## config.mk

```make
export PLATFORM = ihp-sg13g2
export DESIGN_NAME = poly_music_core
export DESIGN_NICKNAME = d
export VERILOG_FILES = /design/src/rtl/poly_music_core_pkg.sv /design/src/rtl/poly_music_core_sample_mixer.sv /design/src/rtl/poly_music_core.sv
export SDC_FILE = /design/constraint.sdc
export NUM_CORES = 1
export LEC_CHECK = 0
export ABC_CLOCK_PERIOD_IN_PS = 5300
export BUFFER_PORTS_ARGS = -buffer_cell sg13g2_buf_2
export CORE_ASPECT_RATIO = 1.1
export CORE_MARGIN = 18
export CORE_UTILIZATION = 57
export CTS_CLUSTER_DIAMETER = 150
export DETAILED_ROUTE_END_ITERATION = 10
export PLACE_DENSITY_LB_ADDON = 0.25
export SLEW_MARGIN = 20
export SYNTH_ARGS = -nofsm -noshare
export SYNTH_HDL_FRONTEND = slang
export SYNTH_SLANG_ARGS = --single-unit
```

## constraint.sdc

```tcl
create_clock -name clk -period 5.3 [get_ports clk]
set_input_delay 0.53 -clock clk [delete_from_list [all_inputs] [get_ports clk]]
set_output_delay 0.53 -clock clk [all_outputs]
set_load 0.005 [all_outputs]
```

## src/rtl/poly_music_core_pkg.sv

```systemverilog
// Shared definitions for the multi-voice playback core.
//   ctrl_state_t : control FSM encodings (values match the legacy encodings)
//   GAIN_*       : per-voice gain codes carried on voice_gain
package poly_music_core_pkg;

    typedef enum logic [1:0] {
        ST_PAUSED  = 2'd0,
        ST_PLAYING = 2'd1,
        ST_ADVANCE = 2'd2
    } ctrl_state_t;

    localparam logic [1:0] GAIN_MUTE = 2'd0;
    localparam logic [1:0] GAIN_QTR  = 2'd1;
    localparam logic [1:0] GAIN_HALF = 2'd2;
    localparam logic [1:0] GAIN_FULL = 2'd3;

endpackage

```

## src/rtl/poly_music_core_sample_mixer.sv

```systemverilog
// sample_mixer: applies a per-voice gain shift, sums all voices in a widened
// accumulator, saturates to the sample range and registers the result.
//   clk, reset     : clock, asynchronous active-high reset
//   voice_samples  : NUM_VOICES signed samples, voice v at [v*SAMPLE_W +: SAMPLE_W]
//   voice_gain     : NUM_VOICES 2-bit gain codes, voice v at [v*2 +: 2]
//   sample_ready   : load the mixed result into pending this cycle
//   pending        : registered saturated mix (held until the next sample_ready)
module sample_mixer
    import poly_music_core_pkg::*;
#(
    parameter int NUM_VOICES = 3,
    parameter int SAMPLE_W   = 16
) (
    input  logic                           clk,
    input  logic                           reset,
    input  logic [NUM_VOICES*SAMPLE_W-1:0] voice_samples,
    input  logic [NUM_VOICES*2-1:0]        voice_gain,
    input  logic                           sample_ready,
    output logic [SAMPLE_W-1:0]            pending
);

    localparam int SUM_W = SAMPLE_W + $clog2(NUM_VOICES);

    // Sample range limits expressed in the wide accumulator width.
    localparam logic signed [SUM_W-1:0] SAT_MAX =
        {{(SUM_W-SAMPLE_W+1){1'b0}}, {(SAMPLE_W-1){1'b1}}};
    localparam logic signed [SUM_W-1:0] SAT_MIN =
        {{(SUM_W-SAMPLE_W+1){1'b1}}, {(SAMPLE_W-1){1'b0}}};

    logic signed [SAMPLE_W-1:0] voice_x;
    logic signed [SAMPLE_W-1:0] scaled;
    logic signed [SUM_W-1:0]    sum;
    logic        [SAMPLE_W-1:0] mixed;

    always_comb begin
        sum     = '0;
        voice_x = '0;
        scaled  = '0;
        for (int unsigned v = 0; v < NUM_VOICES; v++) begin
            voice_x = voice_samples[v*SAMPLE_W +: SAMPLE_W];
            case (voice_gain[v*2 +: 2])
                GAIN_QTR:  scaled = voice_x >>> 2;
                GAIN_HALF: scaled = voice_x >>> 1;
                GAIN_FULL: scaled = voice_x;
                default:   scaled = '0;
            endcase
            sum = sum + SUM_W'(scaled);
        end
    end

    always_comb begin
        if (sum > SAT_MAX) begin
            mixed = SAT_MAX[SAMPLE_W-1:0];
        end else if (sum < SAT_MIN) begin
            mixed = SAT_MIN[SAMPLE_W-1:0];
        end else begin
            mixed = sum[SAMPLE_W-1:0];
        end
    end

    always_ff @(posedge clk or posedge reset) begin
        if (reset) begin
            pending <= '0;
        end else if (sample_ready) begin
            pending <= mixed;
        end
    end

endmodule

```

## src/rtl/poly_music_core.sv

```systemverilog
// poly_music_core: playback core for the multi-voice player. Play/pause/next
// control FSM, codec frame sync, pause-gated beat generation, weighted voice
// mixing (via sample_mixer) and a one-deep output buffer with underrun report.
//   clk, reset           : clock, asynchronous active-high reset
//   play_button          : one-pulse, toggle play/pause
//   next_button          : one-pulse, advance to the next song
//   song_done            : song reader reached end of song (acted on while playing)
//   new_frame            : raw codec frame strobe (level)
//   voice_samples        : signed voice samples, voice v at [v*SAMPLE_W +: SAMPLE_W]
//   voice_gain           : 2-bit gain code per voice
//   sample_ready         : voice_samples valid this cycle
//   play                 : 1 while playing
//   current_song         : selected song index
//   reset_player         : one-cycle pulse resetting the song reader
//   beat                 : one-cycle beat pulse
//   generate_next_sample : one-cycle pulse per codec frame
//   sample_out           : sample to codec, stable between frames
//   underrun             : one-cycle pulse when a frame found no new mix
module poly_music_core
    import poly_music_core_pkg::*;
#(
    parameter int NUM_SONGS  = 4,
    parameter int SONG_W     = 2,
    parameter int NUM_VOICES = 3,
    parameter int SAMPLE_W   = 16,
    parameter int BEAT_COUNT = 1000,
    parameter int BEAT_W     = 10
) (
    input  logic                           clk,
    input  logic                           reset,
    input  logic                           play_button,
    input  logic                           next_button,
    input  logic                           song_done,
    input  logic                           new_frame,
    input  logic [NUM_VOICES*SAMPLE_W-1:0] voice_samples,
    input  logic [NUM_VOICES*2-1:0]        voice_gain,
    input  logic                           sample_ready,
    output logic                           play,
    output logic [SONG_W-1:0]              current_song,
    output logic                           reset_player,
    output logic                           beat,
    output logic                           generate_next_sample,
    output logic [SAMPLE_W-1:0]            sample_out,
    output logic                           underrun
);

    ctrl_state_t         state;
    ctrl_state_t         next_state;
    logic                new_frame_d;
    logic [BEAT_W-1:0]   beat_cnt;
    logic                valid;
    logic [SAMPLE_W-1:0] pending;

    // ---------------- control FSM ----------------
    always_comb begin
        next_state = state;
        case (state)
            ST_PAUSED: begin
                if (next_button) begin
                    next_state = ST_ADVANCE;
                end else if (play_button) begin
                    next_state = ST_PLAYING;
                end
            end
            ST_PLAYING: begin
                if (next_button || song_done) begin
                    next_state = ST_ADVANCE;
                end else if (play_button) begin
                    next_state = ST_PAUSED;
                end
            end
            ST_ADVANCE: next_state = ST_PAUSED;
            default:    next_state = ST_PAUSED;
        endcase
    end

    // play and reset_player are registered from next_state so they line up
    // exactly with the state they describe.
    always_ff @(posedge clk or posedge reset) begin
        if (reset) begin
            state        <= ST_PAUSED;
            play         <= 1'b0;
            reset_player <= 1'b0;
            current_song <= '0;
        end else begin
            state        <= next_state;
            play         <= (next_state == ST_PLAYING);
            reset_player <= (next_state == ST_ADVANCE);
            if (state == ST_ADVANCE) begin
                if (current_song == SONG_W'(NUM_SONGS-1)) begin
                    current_song <= '0;
                end else begin
                    current_song <= current_song + 1'b1;
                end
            end
        end
    end

    // ---------------- frame sync ----------------
    always_ff @(posedge clk or posedge reset) begin
        if (reset) begin
            new_frame_d          <= 1'b0;
            generate_next_sample <= 1'b0;
        end else begin
            new_frame_d          <= new_frame;
            generate_next_sample <= new_frame & ~new_frame_d;
        end
    end

    // ---------------- beat ----------------
    always_ff @(posedge clk or posedge reset) begin
        if (reset) begin
            beat_cnt <= '0;
            beat     <= 1'b0;
        end else begin
            beat <= 1'b0;
            if (reset_player) begin
                beat_cnt <= '0;
            end else if (generate_next_sample && play) begin
                if (beat_cnt == BEAT_W'(BEAT_COUNT-1)) begin
                    beat_cnt <= '0;
                    beat     <= 1'b1;
                end else begin
                    beat_cnt <= beat_cnt + 1'b1;
                end
            end
        end
    end

    // ---------------- mixer ----------------
    sample_mixer #(
        .NUM_VOICES (NUM_VOICES),
        .SAMPLE_W   (SAMPLE_W)
    ) u_mixer (
        .clk           (clk),
        .reset         (reset),
        .voice_samples (voice_samples),
        .voice_gain    (voice_gain),
        .sample_ready  (sample_ready),
        .pending       (pending)
    );

    // ---------------- output buffer ----------------
    // A frame reads the old pending value on the same edge the mixer writes a
    // new one, so a coincident sample_ready keeps valid set for the new mix.
    always_ff @(posedge clk or posedge reset) begin
        if (reset) begin
            sample_out <= '0;
            valid      <= 1'b0;
            underrun   <= 1'b0;
        end else begin
            underrun <= 1'b0;
            if (generate_next_sample) begin
                if (!play) begin
                    sample_out <= '0;
                end else if (valid) begin
                    sample_out <= pending;
                end else begin
                    underrun <= 1'b1;
                end
            end
            if (sample_ready) begin
                valid <= 1'b1;
            end else if (generate_next_sample && play) begin
                valid <= 1'b0;
            end
        end
    end

endmodule

```

Word-level counts from Yosys, hierarchy flattened
Index checks and enable logic that the tools add are counted.
{ "op_classes": {"add_sub_neg": 4, "order_cmp": 2, "eq_ne": 16, "mux": 24, "n_bitwise": 2, "n_reduce_logical": 6} }
{ "ops": {"columns": ["cell", "n"], "rows": [
  ["case mux 16 bit (3 select lines)", 3],
  ["2-to-1 mux 16 bit", 4],
  ["2-to-1 mux 10 bit", 3],
  ["adder 17 x 16 -> 18 bit", 1],
  ["equality test 2 bit (second input constant)", 9],
  ["greater-than comparator 18 x 16 -> 1 bit (second input constant)", 1],
  ["< comparator 18 x 16 -> 1 bit (second input constant)", 1],
  ["adder 16 x 16 -> 17 bit", 1],
  ["adder 10 x 1 -> 10 bit (second input constant)", 1],
  ["equality test 10 bit (second input constant)", 1],
  ["equality test 2 x 1 -> 1 bit (second input constant)", 5],
  ["2-to-1 mux 2 bit", 5],
  ["2-to-1 mux 1 bit", 8],
  ["case mux 2 bit (2 select lines)", 1],
  ["nonzero test 2 bit", 2],
  ["adder 2 x 1 -> 2 bit (second input constant)", 1],
  ["logical NOT 2 bit", 1],
  ["inequality test 2 x 1 -> 1 bit (second input constant)", 1],
  ["AND reduction 2 bit", 1],
  ["bitwise AND 1 bit", 1],
  ["logical AND 1 bit", 1],
  ["logical OR 1 bit", 1],
  ["inverter 1 bit", 1]
]} }
{ "totals": {"reg_bits": 53, "inputBits": 61, "output_inout_bits": 23, "word_cells": 66} }

Longest topological paths before layout
Gate-level depths: netlist of run 1.
{ "logic_depth": {"ltp_word": 7, "depth_mapped": 20, "depth_no_buf": 14} }

Hierarchy
Synthesis of run 1 repeated with hierarchy kept, for this count alone.
{ "hier_totals": {"hier_cells": 668, "area_unflattened_um2": 9131.0} }
{ "by_module_without_submodules": {"columns": ["module", "instances", "cells_per_inst", "area_each_um2", "seq_area_each_um2"], "rows": [
  ["sample_mixer", 1, 508, 6295.7, 783.8],
  ["poly_music_core", 1, 160, 2835.3, 1714.6]
]} }

Worst setup path before layout of run 1
Ideal clock, no wire load.
{ "synth_path": {"path_kind": "in2reg", "startpoint": "input voice_gain[4]", "endpoint": "register u_mixer.pending[0]", "setup_time_ps": 121, "arrival_time_ps": 2804, "t_required_ps": 5179, "path_slack_ps": 2375, "cell_stages": 16, "n_path_buf": 2, "path_cell_list": "mux2_1 o21ai_1 xnor2_1 xnor2_1 mux2_1 a221oi_1 nor3_1 a221oi_1 nand3_1 and3_2 a21o_1 buf_4 and4_1 nor3_2 buf_8 a21oi_2"} }
{ "synth_between": {"elab_chain_cells": 6, "elab_cells_between_ends": 9, "cone_classes": "add/sub: 1; order compare: 2; eq/ne: 3; mux: 3"} }
{ "synth_rtl": {"columns": ["item", "line", "rtl"], "rows": [
  ["start: declaration", "poly_music_core.sv:36", "input logic [NUM_VOICES*2-1:0] voice_gain,"],
  ["equality test 2 bit or equality test 2 x 1 -> 1 bit (tied branches)", "poly_music_core_sample_mixer.sv:41", "case (voice_gain[v*2 +: 2])"],
  ["case mux 16 bit (3 select lines) (*)", "poly_music_core_sample_mixer.sv:41", null],
  ["adder 17 x 16 -> 18 bit (*)", "poly_music_core_sample_mixer.sv:47", "sum = sum + SUM_W'(scaled);"],
  ["< comparator 18 x 16 -> 1 bit", "poly_music_core_sample_mixer.sv:54", "end else if (sum < SAT_MIN) begin"],
  ["2-to-1 mux 16 bit", "poly_music_core_sample_mixer.sv:54", null],
  ["2-to-1 mux 16 bit (*)", "poly_music_core_sample_mixer.sv:52", "if (sum > SAT_MAX) begin"],
  ["end signal: assignment", "poly_music_core_sample_mixer.sv:65", "pending <= mixed;"],
  ["end: declaration", "poly_music_core_sample_mixer.sv:19", "output logic [SAMPLE_W-1:0] pending"]
]} }
Every way passes the cells marked *; elsewhere a longest branch is shown, timed or not.
A chain may end at the register's enable or synchronous reset.

Worst setup path after layout of run 1
{ "layout_path": {"startpoint": "input voice_gain[2]", "endpoint": "register u_mixer.pending[8]"} }
{ "layout_between": {"elab_chain_cells": 7, "elab_cells_between_ends": 10, "cone_classes": "add/sub: 2; order compare: 2; eq/ne: 3; mux: 3"} }
{ "layout_rtl": {"columns": ["item", "line"], "rows": [
  ["equality test 2 bit or equality test 2 x 1 -> 1 bit (tied branches)", "poly_music_core_sample_mixer.sv:41"],
  ["case mux 16 bit (3 select lines) (*)", "poly_music_core_sample_mixer.sv:41"],
  ["adder 16 x 16 -> 17 bit (*)", "poly_music_core_sample_mixer.sv:47"],
  ["adder 17 x 16 -> 18 bit (*)", "poly_music_core_sample_mixer.sv:47"],
  ["< comparator 18 x 16 -> 1 bit", "poly_music_core_sample_mixer.sv:54"],
  ["2-to-1 mux 16 bit", "poly_music_core_sample_mixer.sv:54"],
  ["2-to-1 mux 16 bit (*)", "poly_music_core_sample_mixer.sv:52"]
]} }
Marked as above.

==> impl_metrics.env, run 1 <==
export IMPL_status="finished clean"
export IMPL_clk_pin_slew_ns=0.05
export IMPL_ys_ff_latch=51
export IMPL_syn_cell_area_um2=8760
export IMPL_gp_congestion=0.548
export IMPL_clk_latency_ns=0.23
export IMPL_wl_per_cell_um=21.1
export IMPL_synth_top_area_share_pct=28.5
export IMPL_wl_metal3_um=6470
export IMPL_io_pins=84
export IMPL_fp_dieH_um=166
export IMPL_cp_end_kind="register"
export IMPL_synth_distinct_cells=37
export IMPL_drc_errors=0
export IMPL_final_nets=798
export IMPL_place_ws_ns=1.48
export IMPL_initial_core_util_pct=58.0
export IMPL_yosysSeqAreaShare_pct=28.5
export IMPL_fin_total_pwr_uw=1200
export IMPL_root_buffer="buf_4"
export IMPL_synth_top_area_cell="dfrbpq_1"
export IMPL_worst_path_max_fanout=8
export IMPL_cts_setup_buffers=0
export IMPL_hp_start="new_frame_d"
export IMPL_drv_cap=0
export IMPL_tns_ns=0
export IMPL_peakVddDrop_mv=3.10
export IMPL_core_area_um2=15100
export IMPL_syn_to_final_growth_pct=8.92
export IMPL_p_per_area_nw_per_um2=125
export IMPL_grt_pass1_wl_um=26200
export IMPL_dr_first_iter_drc_count=254
export IMPL_p_int_uw=877
export IMPL_layout_drive_gt1_share_pct=14.7
export IMPL_final_core_util_pct=63.2
export IMPL_syn_inst=641
export IMPL_fillers=828
export IMPL_routed_wirelength_um=15600
export IMPL_rows=34
export IMPL_critical_path_required_ns=5.40
export IMPL_detail_route_antenna_nets=0
export IMPL_clock_sinks=51
export IMPL_vias=4491
export IMPL_reg2reg_depth=5
export IMPL_dr_pass1_iters=5
export IMPL_maxSlewHeadroom_pct=84.4
export IMPL_fmax_mhz=279
export IMPL_hold_end="generate_next_sample"
export IMPL_ys_flop_type="dfrbpq_1"
export IMPL_post_route_period_util_pct=67.6
export IMPL_finalMaxSlewViolations=0
export IMPL_seqPwrFrac_pct=53.8
export IMPL_track_usage_pct=8.37
export IMPL_die_area_um2=25600
export IMPL_skew_ns=0.00513
export IMPL_synth_area_leaders="dfrbpq_1 (29%), mux2_1 (11%), xnor2_1 (8.0%)"
export IMPL_p_switching_uw=320
export IMPL_wl_metal4_um=501
export IMPL_dpl_hpwl_um=13400
export IMPL_grt_max_degree=9
export IMPL_worst_slack_ns=1.72
export IMPL_hold_viol_final=0
export IMPL_min_period_ns=3.58
export IMPL_htree_levels=3
export IMPL_grt_overflow_total=0
export IMPL_grt_pass1_vias=4542
export IMPL_hold_depth=1
export IMPL_drv_fanout=0
export IMPL_setup_viol=0
export IMPL_drt_vias_per_instance=6.07
export IMPL_antenna_cells=0
export IMPL_r2r_setup_slack_ns=3.97
export IMPL_cts_buffer_depth=2
export IMPL_r2r_end="beat_cnt[8]"
export IMPL_yosysMostFrequentCell="nor2_1"
export IMPL_max_slew_worst_pin_slew_ns=0.390
export IMPL_leakage_uw=0.393
export IMPL_crit_arrival_ns=3.69
export IMPL_worstSetupPathType="input pin to register"
export IMPL_cts_tree="done"
export IMPL_avgSynthCellArea_um2=13.7
export IMPL_taps=0
export IMPL_ys_top_cells_by_count="nor2_1 (58), mux2_1 (53), a21oi_1 (52)"
export IMPL_syn_nets=702
export IMPL_power_frac_clock_pct=12.1
export IMPL_hold_class="register to register"
export IMPL_reg2reg_from="play"
export IMPL_numCtsBuffers=9
export IMPL_crit_path_start_kind="input pin"
export IMPL_antenna_found_initial=0
export IMPL_p_comb_share_pct=34.1
export IMPL_portBuffers=83
export IMPL_synth_warnings=1
export IMPL_rsz0062_at_grt="false"
export IMPL_cts_resized=0
export IMPL_die_w_um=154
export IMPL_cts_hold_buf=0
export IMPL_switching_share_pct=26.7
export IMPL_wl_metal2_um=8620
-- routing by layer --
| metal | up-vias | GRT usage [%] | share of wire [%] |
|---|---|---|---|
| Metal3 | 93 | 12.4 | 42 |
| Metal5 | - | 0 | 0 |
| Metal2 | 1943 | 22.0 | 55 |
| Metal4 | 0 | 0.0880 | 3.2 |
| Metal1 | 2455 | - | - |
-- worst max path at each step --
stage                         endpoint           from
finish              u_mixer.pending[8]  voice_gain[2]
detailed placement  u_mixer.pending[8]  voice_gain[2]
CTS                 u_mixer.pending[3]  voice_gain[2]
global placement    u_mixer.pending[8]  voice_gain[4]
floorplan           u_mixer.pending[0]  voice_gain[4]
global route        u_mixer.pending[8]  voice_gain[2]
-- through the flow --
step / std cells / instance area [µm²] / hold slack, ns
4_1_cts: 740 / 9550 / 0.236
3_5_place_dp: 726 / 9390 / 0.222
5_1_grt: 740 / 9550 / 0.238
3_3_place_gp: 726 / 9390 / 0.221
6_report: 740 / 9550 / 0.234
2_1_floorplan: 641 / 8760 / 0.214
-- layout make-up --
class	instances	area, µm²	share of cell area, %
Clock buffer	9	131	1.37
Multi-Input combinational cell	518	5660	59.3
Sequential cell	51	2500	26.2
Inverter	37	203	2.13
Clock inverter	5	27.2	0.285
Timing Repair Buffer	120	1020	10.7
-- worst max-delay path: stages --
cell and delay, ns:
buf_2 0.09, buf_1 0.16, buf_1 0.18, buf_1 0.20
nand2_1 0.12, a21oi_1 0.12, xnor2_1 0.26, mux2_1 0.23
a221oi_1 0.23, nor3_1 0.10, a221oi_1 0.30, nand3_1 0.16
and3_2 0.13, a21o_1 0.16, and4_1 0.12, nor3_2 0.24
buf_1 0.27, a21oi_1 0.10
-- cells by family after synthesis --
group / Yosys count / share of synthesized area, %
buf+inv: 72 / 6.85
flops: 51 / 28.5
mux: 54 / 11.2
compound gates: 164 / 19.3
simple gates: 237 / 23.7
xor+xnor: 63 / 10.4
-- layout by cell type, fill, tap and decap left out, drive strengths merged --
| master | instances |
|---|---|
| a221oi | 4 |
| or3 | 2 |
| a22oi | 26 |
| and2 | 37 |
| nor4 | 2 |
| nand2 | 42 |
| xnor2 | 48 |
| nor2 | 58 |
| mux2 | 54 |
| and3 | 6 |
| xor2 | 15 |
| buf | 129 |
| a21o | 23 |
| nand4 | 20 |
| or2 | 6 |
| nand3 | 19 |
| or4 | 1 |
| o21ai | 49 |
| nor3 | 9 |
| inv | 42 |
| dfrbpq | 51 |
| nand2b | 16 |
| and4 | 1 |
| nand3b | 2 |
| a21oi | 62 |
| nor2b | 16 |
-- power groups by stage --
stage	combinational (µW)	sequential (µW)	clock [µW]
3_5_place_dp	410	652	0
4_1_cts	411	645	148
5_1_grt	462	649	165
3_3_place_gp	400	650	0
2_1_floorplan	329	644	0
6_report	409	644	145
-- state kept, by name, indices dropped and copies added (netlist names) --
name                  flops
sample_out               16
u_mixer.pending          16
beat_cnt                 10
current_song              2
beat                      1
generate_next_sample      1
new_frame_d               1
play                      1
reset_player              1
underrun                  1
valid                     1
Note: power is estimated with default switching activity, not from simulation.
==> run 2, diff against run 1 <==
Settings changed: ABC_CLOCK_PERIOD_IN_PS 5300 to 3000, CORE_UTILIZATION 57 to 54.
Clock period 5.3 ns to 3 ns, I/O delays scaled along.
==> run 2 against run 1 <==
Clock-buffer cell count unchanged. Non-clock buffer count increased by 19. Combinational power is 84% higher. Cell count is 2.6% higher. Sequential power is 77% higher. Via count up 1.1%. Critical path type unchanged. Largest cell class unchanged. Largest power group unchanged.
==> impl_metrics.env, run 2 (synthesized netlist as in run 1, its figures left out) <==
export IMPL_vias=4541
export IMPL_die_area_um2=26700
export IMPL_tns_ns=0
export IMPL_cts_tree="done"
export IMPL_track_usage_pct=8.33
export IMPL_syn_to_final_growth_pct=11.1
export IMPL_portBuffers=83
export IMPL_wl_per_cell_um=21.4
export IMPL_rsz0062_at_grt="false"
export IMPL_skew_ns=0.00372
export IMPL_final_nets=817
export IMPL_hold_class="input pin to register"
export IMPL_cts_hold_buf=0
export IMPL_final_cells=759
export IMPL_grt_pass1_wl_um=26800
export IMPL_fmax_mhz=358
export IMPL_gp_congestion=0.550
export IMPL_min_period_ns=2.80
export IMPL_grt_max_degree=9
export IMPL_cts_setup_buffers=0
export IMPL_cp_cell_sequence="buf_2 > buf_1 > buf_2 > buf_1 > nor2b_1 > a22oi_1 > xor2_1 > xnor2_1 > a21oi_1 > nand2b_1 > nand2b_1 > a22oi_1 > nor2_1 > and3_2 > a21o_1 > nand4_1 > buf_8 > nand4_1 > a21oi_2"
export IMPL_drt_vias_per_instance=5.98
export IMPL_layout_commonest_cell="buf_2"
export IMPL_maxSlewHeadroom_pct=83.5
export IMPL_post_route_period_util_pct=93.2
export IMPL_fp_dieH_um=170
export IMPL_worst_path_max_fanout=8
export IMPL_grt_pass1_vias=4593
export IMPL_root_buffer="buf_4"
export IMPL_setup_viol=0
export IMPL_initial_core_util_pct=54.8
export IMPL_peakVddDrop_mv=3.88
export IMPL_dr_pass1_iters=4
export IMPL_dpl_hpwl_um=14000
export IMPL_cp_buffers_inverters=5
export IMPL_max_slew_worst_pin_slew_ns=0.413
export IMPL_leakage_uw=0.441
export IMPL_crit_family="simple AND/OR/NAND/NOR gates"
export IMPL_status="finished clean"
export IMPL_cts_resized=0
export IMPL_cp_slowest_cell="nand4_1"
export IMPL_cts_buffer_depth=2
export IMPL_worstSetupPathType="input pin to register"
export IMPL_hold_slack_ns=0.158
export IMPL_critical_path_required_ns=3.11
export IMPL_dp_cells=745
export IMPL_clk_latency_ns=0.23
export IMPL_multi_input_area_um2=5660
export IMPL_antenna_found_initial=0
export IMPL_drv_cap=0
export IMPL_numCtsBuffers=9
export IMPL_detail_route_antenna_nets=0
export IMPL_antenna_cells=0
export IMPL_hold_viol_final=0
export IMPL_final_core_util_pct=60.8
export IMPL_finalMaxSlewViolations=0
export IMPL_max_stage_delay_ns=0.39
export IMPL_crit_arrival_ns=2.91
export IMPL_clk_pin_slew_ns=0.05
export IMPL_layout_drive_gt1_share_pct=15.7
export IMPL_drv_fanout=0
export IMPL_p_per_area_nw_per_um2=220
export IMPL_cp_end_kind="register"
export IMPL_clock_sinks=51
export IMPL_io_pins=84
export IMPL_drc_errors=0
export IMPL_rows=35
export IMPL_crit_path_start_kind="input pin"
export IMPL_layout_common_cells="buf_2 (90), nor2_1 (58), mux2_1 (53)"
export IMPL_dr_first_iter_drc_count=226
export IMPL_htree_levels=3
export IMPL_grt_overflow_total=0
export IMPL_taps=0
export IMPL_ff_latch_area_um2=2500
export IMPL_fillers=894
export IMPL_die_w_um=157
export IMPL_largestRegisters="sample_out x16, u_mixer.pending x16, beat_cnt x10"
export IMPL_routed_wirelength_um=16200
export IMPL_core_area_um2=16000
## run 2: changes by cell type in the layout (fill, tap and decap cells not counted), sizes merged
| cell | previous run | this run |
|---|---|---|
| buf | 129 | 148 |
## run 2: where the power goes
group	internal [µW]	switching, µW
Combinational	359	394
Clock	115	137
Sequential	1090	48.6
## run 2: cell type report
type	instances	area share (%)
clock buffers	9	1.34
clock inverters	5	0.280
inverters	37	2.09
multi-input cells	518	58.2
flip-flops and latches	51	25.7
repair buffers	139	12.4
## run 2: stage by stage
stage	cell area, µm²	setup WS [ns]	power, µW
2_1_floorplan	8760	0.305	1720
3_3_place_gp	9580	0.149	1880
3_5_place_dp	9580	0.0139	1900
4_1_cts	9740	0.259	2160
5_1_grt	9740	0.0244	2280
6_report	9740	0.203	2140
## run 2: per-layer routing
metal	share of wire, %	GRT usage [%]	routed length [µm]	up-vias
Metal5	0	0	0	-
Metal3	41	12.1	6690	75
Metal4	2.5	0	412	0
Metal1	-	-	-	2489
Metal2	56	22.3	9110	1977
## run 2: final timing paths
| kind | startpoint | endpoint | slack (ns) | depth (start not counted) |
|---|---|---|---|---|
| setup / recovery | voice_gain[2] | u_mixer.pending[4] | 0.20 | 19 |
| min in group asynchronous | reset | u_mixer.pending[4] | 0.39 | 2 |
| setup reg to reg | generate_next_sample | beat_cnt[9] | 1.71 | 6 |
| max in group asynchronous | reset | beat_cnt[2] | 1.91 | 5 |
| hold / removal | new_frame | new_frame_d | 0.16 | 1 |
| hold reg to reg | new_frame_d | generate_next_sample | 0.23 | 1 |
## run 2: worst reg2reg max path, delay by kind of cell, from the launching register on
family,cells,stage delay [ns]
simple gates,4,0.59
flops,1,0.23
compound gates,1,0.22
xor+xnor,1,0.11
==> run 3, diff against run 2 <==
Settings changed: CORE_UTILIZATION 54 to 50.
==> run 3 against run 2 <==
Via count fell by 0.46%. Clock power about the same. Fmax increased by 2.7%. Hold slack gained 0.0065 ns. First-iteration DRC count up 22%. Combinational power hardly changed. Clock-buffer cell count unchanged. Setup slack better by 0.075 ns. Sequential share of layout area barely moved. Routed wire length up 0.45%.
==> impl_metrics.env, run 3 (synthesized netlist as in run 1, its figures left out) <==
export IMPL_setup_viol=0
export IMPL_max_slew_worst_pin_slew_ns=0.428
export IMPL_taps=0
export IMPL_tns_ns=0
export IMPL_max_stage_delay_ns=0.39
export IMPL_cts_tree="done"
export IMPL_clk_latency_ns=0.23
export IMPL_leakage_uw=0.512
export IMPL_rows=36
export IMPL_rsz0062_at_grt="false"
export IMPL_crit_path_start_kind="input pin"
export IMPL_portBuffers=83
export IMPL_cts_setup_buffers=0
export IMPL_cts_hold_buf=0
export IMPL_clk_pin_slew_ns=0.05
export IMPL_fmax_mhz=367
export IMPL_worstSetupPathType="input pin to register"
export IMPL_drt_vias_per_instance=5.99
export IMPL_htree_levels=3
export IMPL_cp_slowest_cell="nand4_1"
export IMPL_status="finished clean"
export IMPL_skew_ns=0.00372
export IMPL_die_w_um=162
export IMPL_hold_viol_final=0
export IMPL_grt_pass1_vias=4554
export IMPL_dr_first_iter_drc_count=275
export IMPL_core_area_um2=17100
export IMPL_p_per_area_nw_per_um2=221
export IMPL_layout_drive_gt1_share_pct=15.6
export IMPL_wl_per_cell_um=21.6
export IMPL_min_period_ns=2.72
export IMPL_track_usage_pct=7.79
export IMPL_drc_errors=0
export IMPL_gp_congestion=0.524
export IMPL_critical_path_required_ns=3.11
export IMPL_largestRegisters="sample_out x16, u_mixer.pending x16, beat_cnt x10"
export IMPL_layout_common_cells="buf_2 (88), nor2_1 (58), mux2_1 (53)"
export IMPL_die_area_um2=28400
export IMPL_peakVddDrop_mv=12.2
export IMPL_final_cells=755
export IMPL_routed_wirelength_um=16300
export IMPL_dpl_hpwl_um=14100
export IMPL_fp_dieH_um=175
export IMPL_cts_buffer_depth=2
export IMPL_grt_max_degree=9
export IMPL_cts_resized=0
export IMPL_dr_pass1_iters=6
export IMPL_clock_sinks=51
export IMPL_post_route_period_util_pct=90.7
export IMPL_cp_cell_sequence="buf_2 > buf_2 > buf_2 > buf_1 > inv_1 > a21oi_1 > a21oi_1 > xnor2_1 > xnor2_1 > o21ai_1 > nor3_1 > a221oi_1 > nand3_1 > nand3_1 > nand2_2 > nand4_1 > buf_8 > nand4_1 > a21oi_2"
export IMPL_drv_cap=0
export IMPL_crit_top_cell="buf_2"
export IMPL_crit_family="simple AND/OR/NAND/NOR gates"
export IMPL_final_nets=813
export IMPL_detail_route_antenna_nets=0
export IMPL_syn_to_final_growth_pct=10.9
export IMPL_root_buffer="buf_4"
export IMPL_numCtsBuffers=9
export IMPL_antenna_cells=0
export IMPL_crit_arrival_ns=2.83
export IMPL_finalMaxSlewViolations=0
export IMPL_initial_core_util_pct=51.2
export IMPL_cp_buffers_inverters=6
export IMPL_worst_path_max_fanout=8
export IMPL_io_pins=84
export IMPL_antenna_found_initial=0
export IMPL_vias=4520
export IMPL_cp_end_kind="register"
export IMPL_drv_fanout=0
export IMPL_maxSlewHeadroom_pct=82.9
export IMPL_hold_class="input pin to register"
export IMPL_grt_pass1_wl_um=26800
export IMPL_grt_overflow_total=0
export IMPL_layout_commonest_cell="buf_2"
export IMPL_dp_cells=741
-- run 3: power breakdown --
| group | switching, µW | internal, µW |
|---|---|---|
| registers | 46.2 | 1090 |
| logic | 397 | 358 |
| clock network | 137 | 115 |
-- run 3: layer usage --
layer / vias to the layer above / wire (µm) / global-route usage (%)
Metal5: - / 0 / 0
Metal4: 0 / 277 / 0
Metal3: 61 / 6880 / 11.6
Metal2: 1978 / 9120 / 20.5
Metal1: 2481 / - / -
-- run 3: cell type report --
type                    count  area [µm²]
fillers                   962        7390
multi-input cells         518        5660
flip-flops and latches     51        2500
repair buffers            135        1200
inverters                  37         203
clock buffers               9         131
clock inverters             5        27.2
-- run 3: path summary, 6_finish.rpt --
| check | start | endpoint | slack [ns] | cells past startpoint |
|---|---|---|---|---|
| min reg2reg | new_frame_d | generate_next_sample | 0.24 | 1 |
| max reg2reg | generate_next_sample | beat_cnt[8] | 1.72 | 5 |
| min in group asynchronous | reset | sample_out[0] | 0.31 | 2 |
| max in group asynchronous | reset | new_frame_d | 2.17 | 4 |
| max | voice_gain[0] | u_mixer.pending[3] | 0.28 | 19 |
| min | new_frame | new_frame_d | 0.16 | 1 |
-- run 3: metrics by stage --
stage	hold WS (ns)	total power [µW]	setup slack [ns]	util [%]	cell area, µm²
after floorplan	0.214	1720	0.305	-	8760
final	0.165	2140	0.278	56.8	9720
after CTS	0.158	2160	0.313	56.8	9720
after global routing	0.137	2270	0.0228	56.8	9720
after global placement	0.225	1880	0.155	55.9	9560
after detailed placement	0.223	1910	0.0654	55.9	9560
